==> config.mk <==
export PLATFORM = ihp-sg13g2
export DESIGN_NAME = bitonic_stream_sorter
export DESIGN_NICKNAME = d
export VERILOG_FILES = /design/src/rtl/bitonic_stream_sorter_pkg.sv /design/src/rtl/bitonic_stream_sorter_cmp_exchange.sv /design/src/rtl/bitonic_stream_sorter.sv
export SDC_FILE = /design/constraint.sdc
export NUM_CORES = 1
export LEC_CHECK = 0
export ABC_AREA = 1
export BUFFER_PORTS_ARGS = -buffer_cell sg13g2_buf_2
export CAP_MARGIN = 20
export CORE_MARGIN = 20
export CORE_UTILIZATION = 50
export CTS_CLUSTER_SIZE = 7
export DETAILED_ROUTE_END_ITERATION = 8
export PLACE_DENSITY = 0.72
export SLEW_MARGIN = 20
export SYNTH_ARGS = -nofsm -noshare
export SYNTH_HDL_FRONTEND = slang
export SYNTH_HIERARCHICAL = 1
export SYNTH_SLANG_ARGS = --single-unit
export TNS_END_PERCENT = 100
==> constraint.sdc <==
create_clock -name clk_i -period 5.5 [get_ports clk_i]
set_clock_uncertainty 0.15 [all_clocks]
set_input_delay 0.55 -clock clk_i [delete_from_list [all_inputs] [get_ports clk_i]]
set_output_delay 0.55 -clock clk_i [all_outputs]
set_load 0.02 [all_outputs]
==> src/rtl/bitonic_stream_sorter_pkg.sv <==
// Shared types and constants for the sequential bitonic stream sorter.
package bitonic_stream_sorter_pkg;

   typedef enum logic [1:0] {
      ST_LOAD  = 2'd0,
      ST_SORT  = 2'd1,
      ST_DRAIN = 2'd2
   } state_e;

   localparam logic DIR_ASC  = 1'b0;
   localparam logic DIR_DESC = 1'b1;

   // A pair sorts ascending when it sits in the lower half of its k-block, flipped for a descending block.
   function automatic logic pairAscending(input logic inLowerHalf, input logic blockDir);
      return (blockDir == DIR_DESC) ? !inLowerHalf : inLowerHalf;
   endfunction

endpackage

==> src/rtl/bitonic_stream_sorter_cmp_exchange.sv <==
// Combinational compare-exchange cell: orders one pair of unsigned words in the requested direction.
module bitonic_stream_sorter_cmp_exchange #(
   parameter int W = 32
) (
   input  logic [W-1:0] a_i,
   input  logic [W-1:0] b_i,
   input  logic         asc_i,
   output logic [W-1:0] lo_o,
   output logic [W-1:0] hi_o
);

   logic swap;

   always_comb begin
      swap = asc_i ? (a_i > b_i) : (a_i < b_i);
      lo_o = swap ? b_i : a_i;
      hi_o = swap ? a_i : b_i;
   end

endmodule

==> src/rtl/bitonic_stream_sorter.sv <==
// Sequential bitonic sorter: loads N words, runs one compare-exchange per cycle, then streams the block out.
module bitonic_stream_sorter
   import bitonic_stream_sorter_pkg::*;
#(
   parameter int W     = 32,
   parameter int N     = 8,
   parameter int LOG2N = 3
) (
   input  logic         clk_i,
   input  logic         rst_ni,
   input  logic         clear_i,
   input  logic         dir_i,
   input  logic         in_valid_i,
   output logic         in_ready_o,
   input  logic [W-1:0] in_data_i,
   output logic         out_valid_o,
   input  logic         out_ready_i,
   output logic [W-1:0] out_data_o,
   output logic         out_last_o,
   output logic         busy_o
);

   typedef logic [LOG2N-1:0] idx_t;
   typedef logic [3:0]       stage_t;

   localparam idx_t   LastIdx  = idx_t'(N - 1);
   localparam idx_t   LastPair = idx_t'(N / 2 - 1);
   localparam stage_t LastKLog = stage_t'(LOG2N);

   state_e        state_q, state_d;
   idx_t          cnt_q, cnt_d;
   stage_t        kLog_q, kLog_d;
   stage_t        jLog_q, jLog_d;
   idx_t          p_q, p_d;
   logic          dir_q, dir_d;
   logic [W-1:0]  out_data_q, out_data_d;
   logic          out_last_q, out_last_d;
   logic [W-1:0]  mem_q [N];

   idx_t          pairLo, pairHi, cntNext;
   logic          lowerBlock, pairAsc, lastCompare;
   logic          inFire, outFire;
   logic [W-1:0]  cmpLo, cmpHi;

   // Map the pair counter p onto indices (i, i|j) for the current sub-stage j = 2^jLog.
   always_comb begin
      pairLo      = idx_t'(((int'(p_q) >> jLog_q) << (jLog_q + 1)) | (int'(p_q) & ((1 << jLog_q) - 1)));
      pairHi      = pairLo | idx_t'(1 << jLog_q);
      lowerBlock  = ((int'(pairLo) >> kLog_q) & 1) == 0;
      pairAsc     = pairAscending(lowerBlock, dir_q);
      lastCompare = (state_q == ST_SORT) && (p_q == LastPair) && (jLog_q == '0) && (kLog_q == LastKLog);
      cntNext     = cnt_q + 1'b1;
      inFire      = in_valid_i && in_ready_o;
      outFire     = out_valid_o && out_ready_i;
   end

   bitonic_stream_sorter_cmp_exchange #(
      .W (W)
   ) u_cmp (
      .a_i   (mem_q[pairLo]),
      .b_i   (mem_q[pairHi]),
      .asc_i (pairAsc),
      .lo_o  (cmpLo),
      .hi_o  (cmpHi)
   );

   always_ff @(posedge clk_i or negedge rst_ni) begin
      if (!rst_ni) begin
         state_q <= ST_LOAD;
      end else begin
         state_q <= state_d;
      end
   end

   always_comb begin
      state_d = state_q;
      unique case (state_q)
         ST_LOAD:  if (inFire && cnt_q == LastIdx) state_d = ST_SORT;
         ST_SORT:  if (lastCompare) state_d = ST_DRAIN;
         ST_DRAIN: if (outFire && out_last_q) state_d = ST_LOAD;
         default:  state_d = ST_LOAD;
      endcase
      if (clear_i) state_d = ST_LOAD;
   end

   always_comb begin
      in_ready_o  = (state_q == ST_LOAD);
      out_valid_o = (state_q == ST_DRAIN);
      busy_o      = (state_q != ST_LOAD) || (cnt_q != '0);
      out_data_o  = out_data_q;
      out_last_o  = out_last_q;
   end

   // Counters, direction latch and the registered output word.
   always_comb begin
      cnt_d      = cnt_q;
      kLog_d     = kLog_q;
      jLog_d     = jLog_q;
      p_d        = p_q;
      dir_d      = dir_q;
      out_data_d = out_data_q;
      out_last_d = out_last_q;
      unique case (state_q)
         ST_LOAD: begin
            if (inFire) begin
               if (cnt_q == '0) dir_d = dir_i;
               if (cnt_q == LastIdx) begin
                  cnt_d  = '0;
                  kLog_d = 4'd1;
                  jLog_d = '0;
                  p_d    = '0;
               end else begin
                  cnt_d = cntNext;
               end
            end
         end
         ST_SORT: begin
            if (p_q != LastPair) begin
               p_d = p_q + 1'b1;
            end else begin
               p_d = '0;
               if (jLog_q != '0) begin
                  jLog_d = jLog_q - 1'b1;
               end else if (kLog_q != LastKLog) begin
                  kLog_d = kLog_q + 1'b1;
                  jLog_d = kLog_q;
               end else begin
                  // Word 0 may be written by this very compare when N is 2, so forward it.
                  out_data_d = (pairLo == '0) ? cmpLo : mem_q[0];
                  out_last_d = 1'b0;
               end
            end
         end
         ST_DRAIN: begin
            if (outFire) begin
               if (out_last_q) begin
                  cnt_d      = '0;
                  out_last_d = 1'b0;
               end else begin
                  cnt_d      = cntNext;
                  out_data_d = mem_q[cntNext];
                  out_last_d = (cntNext == LastIdx);
               end
            end
         end
         default: cnt_d = '0;
      endcase
      if (clear_i) begin
         cnt_d      = '0;
         dir_d      = dir_q;
         out_last_d = 1'b0;
      end
   end

   always_ff @(posedge clk_i or negedge rst_ni) begin
      if (!rst_ni) begin
         cnt_q      <= '0;
         kLog_q     <= '0;
         jLog_q     <= '0;
         p_q        <= '0;
         dir_q      <= DIR_ASC;
         out_data_q <= '0;
         out_last_q <= 1'b0;
      end else begin
         cnt_q      <= cnt_d;
         kLog_q     <= kLog_d;
         jLog_q     <= jLog_d;
         p_q        <= p_d;
         dir_q      <= dir_d;
         out_data_q <= out_data_d;
         out_last_q <= out_last_d;
      end
   end

   // The word array carries no reset; its contents only matter once a full block is loaded.
   always_ff @(posedge clk_i) begin
      if (!clear_i) begin
         if (inFire) begin
            mem_q[cnt_q] <= in_data_i;
         end else if (state_q == ST_SORT) begin
            mem_q[pairLo] <= cmpLo;
            mem_q[pairHi] <= cmpHi;
         end
      end
   end

endmodule

======== Word level (Yosys, flattened, before mapping) ========
Memory sizes are Yosys's and may differ from the RTL's.
Cells that the tools add are included.
operators by class
  $add $sub $neg .......................... 6
  equality and inequality tests ........... 26
  divide/modulo/power cells ............... 0
  multiply operators ...................... 0
  bitwise gates (word level) .............. 4
  multiplexer cells ....................... 55
  reduce and logical (&&, ||, !) cells .... 29
  shift-type cells ........................ 4
  $lt $le $gt $ge ......................... 2
operator list
  kind                                                              count
  32-bit 2-to-1 mux                                                 9
  32-bit one-hot mux with 2 select lines                            1
  4-bit 2-to-1 mux                                                  10
  32-bit greater-than comparator                                    1
  32-bit logical NOT                                                1
  32-bit < comparator                                               1
  32-bit OR reduction                                               1
  32-bit by 5-bit << shifter with 3-bit output                      1
  3-bit by 4-bit >> shifter with 32-bit output                      1
  3-bit 2-to-1 mux                                                  9
  1-bit 2-to-1 mux                                                  16
  4-bit one-hot mux with 2 select lines                             2
  3-bit by 2-bit != test with 1-bit output (second input constant)  5
  3-bit != test (second input constant)                             5
  2-bit != test (second input constant)                             6
  6-bit AND reduction                                               2
  5-bit AND reduction                                               2
  3-bit one-hot mux with 3 select lines                             1
  3-bit AND reduction                                               3
  2-bit 2-to-1 mux                                                  4
  1-bit logical AND                                                 7
  3-bit by 1-bit adder with 3-bit output (second input constant)    2
  3-bit equality test (second input constant)                       2
  3-bit logical NOT                                                 2
  other kinds (26)                                                  32
storage, ports and cells
  output and inout port bits .............. 36
  bits in writable memories ............... 256
  memories ................................ 1
  input bits .............................. 38
  logic and storage cells ................. 135
  bits in latches ......................... 0
  register bits ........................... 50
  bits in read-only memories .............. 0
memory list
  memory  depth  bits a word  rd ports  clocked after Yosys merged registers in  write ports  line                         RTL
  mem_q   8      32           4         0                                        2            bitonic_stream_sorter.sv:38  logic [W-1:0] mem_q [N];

======== Longest topological paths before layout ========
Gate-level depths: netlist of the first run.
  depth in word-level cells ............... 15
  depth in mapped cells ................... 38
  mapped depth without buffers ............ 30

======== By module ========
Netlist of the first run, hierarchy kept.
by module, submodules not included
  module                              area an instance (µm²)  sequential area each (µm²)  cells each  instances
  bitonic_stream_sorter               46,815.7                14,990.6                    3,860       1
  bitonic_stream_sorter_cmp_exchange  3,848.2                 0.0                         396         1

======== Worst setup path after synthesis of the first run ========
OpenSTA, ideal clock, no wires.
  kind .................................... register to register
  from .................................... register jLog_q[2]
  to ...................................... memory mem_q[4][7]
  setup time .............................. 0.118 ns
  slack ................................... 2.500 ns
  path buffers ............................ 11
  data arrival time ....................... 2.732 ns
  period minus slack after synthesis ...... 3.000 ns
  data required time ...................... 5.232 ns
  cell stages (with the launch flop) ...... 34
  cells stage by stage .................... dfrbpq_1 nor2_2 buf_4 nand2_2 nand2_2 buf_8 nand2_2 buf_8 nor2b_2 buf_8 nor2_1 buf_8 buf_8 buf_16 buf_8 a22oi_1 nand2_1 xor2_1 nor3_2 nand4_1 nor2_2 nand2_2 nand2_2 nand2b_2 buf_16 buf_16 nand3_1 nand2_1 mux2_1 buf_1 nand2_1 nand2_1 nand2_2 nand2_1
RTL lines
  item                    line                          RTL
  from (decl)             bitonic_stream_sorter.sv:33   stage_t jLog_q, jLog_d;
  from (signal assigned)  bitonic_stream_sorter.sv:167  jLog_q <= jLog_d;
  to (decl)               bitonic_stream_sorter.sv:38

==> metrics.csv, run 1 <==
metric;value;unit
area_growth;4.53;%
cp-end-kind;flop;
cap_viol_max_count;0;
clock-sinks;306;
critPathArrivalTime;4880;ps
pin_count;74;
timing.setup.tns;0;ps
synth-seq-cells;306;
cp_slowest_cell;nor2_1;
grt_usage;0.147;
cts_tree;done;
yosys_warnings;4;
drv_fanout;0;
dp_hpwl;115000;um
ant_nets;0;
cts_inserted_buffers;53;
syn_area_per_cell;11.9;um^2
cts_buffer_depth;3;
yosysUniqueCellTypes;32;
crit_path_frequent_cell;nand2_1;
worst_slew_margin_rel;0.703;
grt_max_degree;9;
cp_data_required_time;5510;ps
fmax;0.205;GHz
die_h;358;um
seqCellArea;15000;um^2
via_per_inst;6.71;
outcome;completed;
multi_input_area;28000;um^2
post-cts-setup-buffers;0;
ctsHoldBuffers;0;
crit_path_max_fanout;8;
rsz0062_at_grt;no;
design.core.area;99700;um^2
setup_viol;0;
cts_root_buffer;buf_16;
initial_core_util;0.508;
post_cts_resize_count;0;
io_buffers;73;
dr.first_iter.drc_count;2805;
die_w;358;um
syn_inst;4256;
hp-class;flop to flop;
synth-seq-area-share;0.296;
min_period;4870;ps
grt_pass1_wl;216000;um
final_nets;4722;
slew_violations;0;
die_area;128000;um^2
wl_metal2;60700;um
syn-cell-area;50700;um^2
gp_congestion;0.560;
tightest_slew;745;ps
via_count;31400;
htreeDepth;3;
fillers;6141;
grt_overflow_total;0;
slowest_delay;430;ps
timing.final.crit_share;0.886;
wl_metal4;16900;um
critPathKind;flop to flop;
insertedDiodeCount;0;
nWellTaps;0;
start_kind;flop;
clk_latency;290;ps
wl_per_cell;31.7;um
antenna_found_initial;0;
path_clk_slew;20;ps
firstDrtPassIters;5;
hold_violations;0;
route.metal3.wl;69100;um
drive_gt1_frac;0.0708;
grt_pass1_vias;28200;
route.detailed.drc;0;
rows;83;
routed_wl;148000;um
-- worst paths after layout --
| kind | cells past startpoint | end | slack, ps | startpoint |
|---|---|---|---|---|
| max in group asynchronous | 5 | out_data_o[29] | 3860 | rst_ni |
| worst max-delay path | 30 | mem_q[5][1] | 630 | jLog_q[2] |
| worst max register to register | 30 | mem_q[5][1] | 630 | jLog_q[2] |
| worst min-delay path | 2 | p_q[2] | 150 | p_q[2] |
| min in group asynchronous | 1 | out_data_o[12] | 360 | rst_ni |
| worst min register to register | 2 | p_q[2] | 150 | p_q[2] |
-- per-stage QoR --
stage          instance area (um^2)  cells  utilization  worst slack [ps]  hold WS (ps)
3_3_place_gp                  50400   4629        0.505               903           135
4_1_cts                       53000   4687        0.531               824           149
6_report                      53000   4687        0.531               628           147
3_5_place_dp                  50400   4629        0.505               843           141
5_1_grt                       53000   4687        0.531               406           165
2_1_floorplan                 52500   4511            -              2500           118
-- metal layers --
metal	global-route usage	vias to the layer above	part of all wire
Metal1	-	14800	-
Metal2	0.334	14300	0.41
Metal3	0.249	2239	0.47
Metal4	0.0104	117	0.11
Metal5	0.00323	-	0.011
-- synthesized netlist by cell type --
| cell | instances | share of area |
|---|---|---|
| a21o_1 | 2 | 0.00050 |
| a21oi_1 | 145 | 0.026 |
| a22oi_1 | 180 | 0.039 |
| and2_1 | 3 | 0.00054 |
| buf_1 | 116 | 0.017 |
| buf_16 | 21 | 0.019 |
| buf_2 | 165 | 0.030 |
| buf_4 | 45 | 0.013 |
| buf_8 | 105 | 0.049 |
| dfrbpq_1 | 306 | 0.30 |
| inv_1 | 210 | 0.023 |
| inv_2 | 3 | 0.00043 |
| inv_4 | 4 | 0.00086 |
| mux2_1 | 33 | 0.012 |
| nand2_1 | 1406 | 0.20 |
| nand2_2 | 173 | 0.037 |
| nand2b_1 | 22 | 0.0039 |
| nand2b_2 | 1 | 0.00029 |
| nand3_1 | 737 | 0.13 |
| nand3b_1 | 2 | 0.00050 |
| nand4_1 | 67 | 0.014 |
| nor2_1 | 185 | 0.027 |
| nor2_2 | 10 | 0.0021 |
| nor2b_1 | 23 | 0.0041 |
| nor2b_2 | 5 | 0.0013 |
| nor3_1 | 5 | 0.00090 |
| nor3_2 | 3 | 0.00097 |
| nor4_1 | 1 | 0.00021 |
| o21ai_1 | 271 | 0.049 |
| tiehi | 1 | 0.00014 |
| xnor2_1 | 3 | 0.00086 |
| xor2_1 | 3 | 0.00086 |
-- worst max-delay path: cells and delay by family, from the launching register on --
| kind | cells | cell delay (ps) |
|---|---|---|
| compound gates | 3 | 230 |
| buf+inv | 6 | 1460 |
| flops | 1 | 200 |
| mux | 1 | 230 |
| simple gates | 20 | 2440 |
-- flip-flops by register name (all words and copies together), names as in the netlist --
register,cells
kLog_q,4
out_last_o,1
out_data_o,32
dir_q,1
p_q,3
mem_q,256
jLog_q,4
cnt_q,3
state_q,2
-- layout make-up --
cell class,instances,area share
inverters,217,0.0228
clock buffers,57,0.0488
flip-flops and latches,306,0.283
clock inverters,1,0.000137
tie cells,256,0.0351
repair buffers,570,0.0807
multi-input cells,3280,0.529
-- logic make-up (layout without fill, tap and decap cells) --
logic type | count (synthesis) | in the layout | synth area share
AOI/OAI and AO/OA | 598 | 598 | 0.114
other | 1 | 256 | 0.000143
buffers and inverters | 669 | 845 | 0.151
DFF | 306 | 306 | 0.296
and+or+nand+nor | 2643 | 2643 | 0.426
xor gates and xnor gates | 6 | 6 | 0.00172
muxes | 33 | 33 | 0.0118
-- cell usage in the layout (no fill, tap or decap), types with 145 or more instances in the layout --
cell type and n:
nor2_1 185, tiehi 256, dfrbpq_1 306, nand2_1 1406, buf_1 495, a22oi_1 180
nand2_2 173, a21oi_1 145, nand3_1 737, inv_1 210, o21ai_1 271
Power of run 1 is not shown: default switching activity piles up to over one toggle a cycle in this logic, so the estimate is an artifact.
==> run 2, diff against run 1 <==
--- a/config.mk
+++ b/config.mk
@@ -12,7 +12,7 @@
 export CORE_UTILIZATION = 50
 export CTS_CLUSTER_SIZE = 7
 export DETAILED_ROUTE_END_ITERATION = 8
-export PLACE_DENSITY = 0.72
+export PLACE_DENSITY = 0.74
 export SLEW_MARGIN = 20
 export SYNTH_ARGS = -nofsm -noshare
 export SYNTH_HDL_FRONTEND = slang
==> constraint.sdc (replaced) <==
create_clock -name clk_i -period 4.4 [get_ports clk_i]
set_clock_uncertainty 0.15 [all_clocks]
set_input_delay 0.44 -clock clk_i [delete_from_list [all_inputs] [get_ports clk_i]]
set_output_delay 0.44 -clock clk_i [all_outputs]
set_load 0.02 [all_outputs]
==> metrics.csv, run 2 (synthesis results as in run 1) <==
metric;value;unit;change
outcome;completed;;
setup_viol;0;;unchanged
grt_usage;0.147;;about the same
layout_commonest_cell;nand2_1;;
ff2ff_setup_slack;330;ps;-290 ps
r2r_end;mem_q[4][24];;
whs;150;ps;+2.90 ps
design.core.area;99700;um^2;unchanged
io_buffers;73;;unchanged
cp-endpoint;mem_q[4][24];;
path_clk_slew;30;ps;about the same
grt_pass1_vias;29000;;+2.8%
die_h;358;um;unchanged
hold_violations;0;;unchanged
post-cts-setup-buffers;0;;unchanged
via_per_inst;6.68;;-0.44%
slowest_delay;280;ps;-150 ps
multi_input_area;28100;um^2;about the same
dr.first_iter.drc_count;3015;;+7.5%
fmax;0.246;GHz;+20%
top_register;mem_q;;
final_nets;4737;;+0.32%
insertedDiodeCount;0;;unchanged
tightest_slew;691;ps;-54.4 ps
seqCellArea;15000;um^2;unchanged
min_period;4070;ps;-806 ps
timing.setup.tns;0;ps;unchanged
cap_viol_max_count;0;;unchanged
initial_core_util;0.508;;unchanged
ant_nets;0;;unchanged
grt_overflow_total;0;;unchanged
dp_slack;191;ps;-651 ps
cp_slowest_cell;buf_1;;
nWellTaps;0;;unchanged
htreeDepth;3;;unchanged
cts_inserted_buffers;53;;unchanged
pin_count;74;;unchanged
drive_gt1_frac;0.0795;;+0.00871
cp_cell_sequence;nor2_2, nand2_2, nand2_1, nor2b_1, buf_1, buf_1, o21ai_1, a21oi_1, nor2_1, nand2_1, xor2_1, nor3_2, nand4_1, nor2_2, nand2_2, nand3_1, buf_1, buf_1, nand3_1, nand2_1, nand4_1, nand2_1, nand2_1, nand2_1;;
cp-end-kind;flop;;
clock-sinks;306;;unchanged
fillers;6076;;-1.1%
grt_pass1_wl;217000;um;+0.44%
cts_buffer_depth;3;;unchanged
firstDrtPassIters;5;;unchanged
gp_congestion;0.563;;+0.59%
worst_slew_margin_rel;0.724;;+0.0217
critPathKind;flop to flop;;
route.detailed.drc;0;;unchanged
fin_ws;333;ps;-294 ps
r2r-start;jLog_q[2];;
cts_root_buffer;buf_16;;
wl_per_cell;31.6;um;-0.19%
crit_path_max_fanout;8;;unchanged
worst-r2r-cell-count;24;;-20%
slew_violations;0;;unchanged
antenna_found_initial;0;;unchanged
die_area;128000;um^2;unchanged
drv_fanout;0;;unchanged
timing.final.crit_share;0.924;;+0.0384
cp-startpoint;jLog_q[2];;
largest_register_ffs;256;;unchanged
cts_tree;done;;
cp_data_required_time;4420;ps;-1090 ps
rsz0062_at_grt;no;;
stdcell_count;4702;;+0.32%
rows;83;;unchanged
mostFrequentLayoutCells;nand2_1, nand3_1, buf_1;;
critPathArrivalTime;4090;ps;-790 ps
via_count;31400;;-0.12%
die_w;358;um;unchanged
grt_max_degree;9;;unchanged
hp-class;flop to flop;;
dpl.cell_count;4644;;+0.32%
clk_latency;290;ps;about the same
start_kind;flop;;
crit_path_frequent_cell;nand2_1;;
area_growth;5.19;%;
routed_wl;149000;um;+0.13%
dp_hpwl;115000;um;+0.19%
-- run 2: worst max-delay path: cells and delay by family (launching register included) --
| kind | cells | cell delay [ps] |
|---|---|---|
| AND/OR/NAND/NOR | 17 | 2310 |
| AO/OA/AOI/OAI | 2 | 170 |
| XOR/XNOR | 1 | 110 |
| buffers and inverters | 4 | 990 |
| flip-flops | 1 | 200 |
-- run 2: routing by layer --
| layer | wire length [um] | global-route usage | part of all wire | up-vias |
|---|---|---|---|---|
| Metal2 | 59800 | 0.322 | 0.40 | 14200 |
| Metal4 | 16400 | 0.0142 | 0.11 | 178 |
| Metal5 | 2250 | 0.00419 | 0.015 | - |
| Metal1 | - | - | - | 14800 |
| Metal3 | 70100 | 0.254 | 0.47 | 2184 |
-- run 2: worst min-delay path by stage --
stage / cells after the start / endpoint / start / slack (ps)
after CTS: 2 / dir_q / dir_i / 130
final: 2 / p_q[2] / p_q[2] / 150
after detailed placement: 2 / p_q[2] / p_q[2] / 140
after floorplan: 2 / p_q[2] / p_q[2] / 120
after global routing: 2 / dir_q / dir_i / 130
after global placement: 2 / p_q[2] / p_q[2] / 130
-- run 2: through the flow --
stage          instance area [um^2]  utilization
6_report                      53300        0.535
2_1_floorplan                 52500            -
3_5_place_dp                  50700        0.508
4_1_cts                       53300        0.534
5_1_grt                       53300        0.535
3_3_place_gp                  50700        0.508
-- run 2: repair_timing --
item,in CTS,in global routing
endpoints found under the setup margin,0,261
hold buffers,0,0
hold endpoints to repair,0,0
gates resized for setup,0,5
-- run 2: final cells by class --
| type | instances | share of cell area |
|---|---|---|
| clock buffers | 57 | 0.0485 |
| clock inverters | 1 | 0.000136 |
| inverters | 217 | 0.0227 |
| multi-input cells | 3280 | 0.526 |
| flip-flops and latches | 306 | 0.281 |
| tie cells | 256 | 0.0349 |
| repair buffers | 585 | 0.0862 |
Power of run 2 is left out for the same reason.
==> run 3, diff against run 2 <==
--- a/config.mk
+++ b/config.mk
@@ -12,7 +12,8 @@
 export CORE_UTILIZATION = 50
 export CTS_CLUSTER_SIZE = 7
 export DETAILED_ROUTE_END_ITERATION = 8
-export PLACE_DENSITY = 0.74
+export GPL_TIMING_DRIVEN = 0
+export PLACE_DENSITY = 0.78
 export SLEW_MARGIN = 20
 export SYNTH_ARGS = -nofsm -noshare
 export SYNTH_HDL_FRONTEND = slang
==> metrics.csv, run 3 (synthesis results as in run 1) <==
metric;value;unit;change
die_w;358;um;unchanged
nWellTaps;0;;unchanged
cts_buffer_depth;3;;unchanged
firstDrtPassIters;7;;+2
clk_latency;300;ps;about the same
outcome;completed;;
start_kind;flop;;
setup_viol;0;;unchanged
antenna_found_initial;0;;unchanged
insertedDiodeCount;0;;unchanged
slowest_delay;230;ps;-50 ps
cts_inserted_buffers;53;;unchanged
area_growth;17.3;%;
fmax;0.233;GHz;-5.3%
path_clk_slew;20;ps;about the same
tightest_slew;450;ps;-241 ps
ant_nets;0;;unchanged
cp_slowest_cell;nand2_1;;
critPathArrivalTime;4310;ps;+220 ps
rows;83;;unchanged
cp_num_buf_inv;14;;+10
largest_register_ffs;256;;unchanged
cp_data_required_time;4420;ps;about the same
routed_wl;195000;um;+31%
drive_gt1_frac;0.161;;+0.0811
stdcell_count;5025;;+6.9%
drv_fanout;0;;unchanged
timing.setup.tns;0;ps;unchanged
dr.first_iter.drc_count;4564;;+51%
final_nets;5060;;+6.8%
hold_violations;0;;unchanged
grt_overflow_total;0;;unchanged
io_buffers;73;;unchanged
route.detailed.drc;0;;unchanged
gp_congestion;0.696;;+24%
via_per_inst;7.02;;+5.1%
min_period;4290;ps;+225 ps
die_area;128000;um^2;unchanged
initial_core_util;0.508;;unchanged
cp-end-kind;flop;;
clock-sinks;306;;unchanged
grt_pass1_wl;266000;um;+23%
grt_usage;0.192;;+0.0450
ctsHoldBuffers;0;;unchanged
cts_root_buffer;buf_16;;
slew_violations;0;;unchanged
hp-class;flop to flop;;
cap_viol_max_count;0;;unchanged
critPathTopFamily;simple AND/OR/NAND/NOR gates;;
mostFrequentLayoutCells;nand2_1, nand3_1, buf_1;;
dp_hpwl;161000;um;+40%
dpl.cell_count;4927;;+6.1%
grt_pass1_vias;31600;;+8.9%
design.core.area;99700;um^2;unchanged
crit_path_max_fanout;8;;unchanged
grt_max_degree;9;;unchanged
layout_commonest_cell;nand2_1;;
htreeDepth;3;;unchanged
critPathKind;flop to flop;;
timing.final.crit_share;0.975;;+0.0512
via_count;35300;;+12%
pin_count;74;;unchanged
die_h;358;um;unchanged
top_register;mem_q;;
cts_tree;done;;
worst_slew_margin_rel;0.820;;+0.0960
wl_per_cell;38.8;um;+23%
-- run 3: cell types whose count changed in the layout (fill, tap and decap cells not counted), sizes merged --
cell  previous run  this run
buf            642       965
-- run 3: tightest hold or removal path, cell delays in order, from the launching register on --
cell      delay [ps]
dfrbpq_1         180
inv_1             50
a21oi_1           30
-- run 3: path summary, 6_finish.rpt --
path | startpoint | to | slack (ps) | cells past startpoint
max | jLog_q[3] | mem_q[5][20] | 110 | 37
min | p_q[2] | p_q[2] | 150 | 2
max reg2reg | jLog_q[3] | mem_q[5][20] | 110 | 37
min reg2reg | p_q[2] | p_q[2] | 150 | 2
max in group asynchronous | rst_ni | out_data_o[6] | 3350 | 3
min in group asynchronous | rst_ni | out_data_o[14] | 460 | 2
-- run 3: per-layer routing --
metal   part of all wire  track usage  wire [um]  vias to the layer above
Metal1                 -            -          -                    15500
Metal2              0.35        0.408      68800                    15500
Metal3              0.41        0.292      79400                     3585
Metal4              0.21       0.0786      41400                      646
Metal5             0.027      0.00752       5270                        -
-- run 3: cell type report --
type                       count  area, um^2
multi-input combinational   3280       28300
sequential                   306       15000
tie                          256        1860
fill                        5645       40200
clock inverter                 1        7.26
inverter                     217        1210
clock buffer                  57        2590
timing repair buffer         495        4310
buffer                       413        6210
-- run 3: what timing repair did --
action,in CTS,in global routing
resized for setup,105,59
pin swaps,18,11
endpoints found under the setup margin,288,279
setup buffers,58,24
-- run 3: per-stage QoR --
step	instance area, um^2	worst slack, ps	util	hold WS (ps)
2_1_floorplan	52500	1400	-	118
3_3_place_gp	53200	229	0.533	130
3_5_place_dp	55700	-1820	0.558	137
4_1_cts	59000	1.93	0.592	139
5_1_grt	59400	-38.1	0.596	129
6_report	59400	108	0.596	147
Power of run 3 is left out for the same reason.
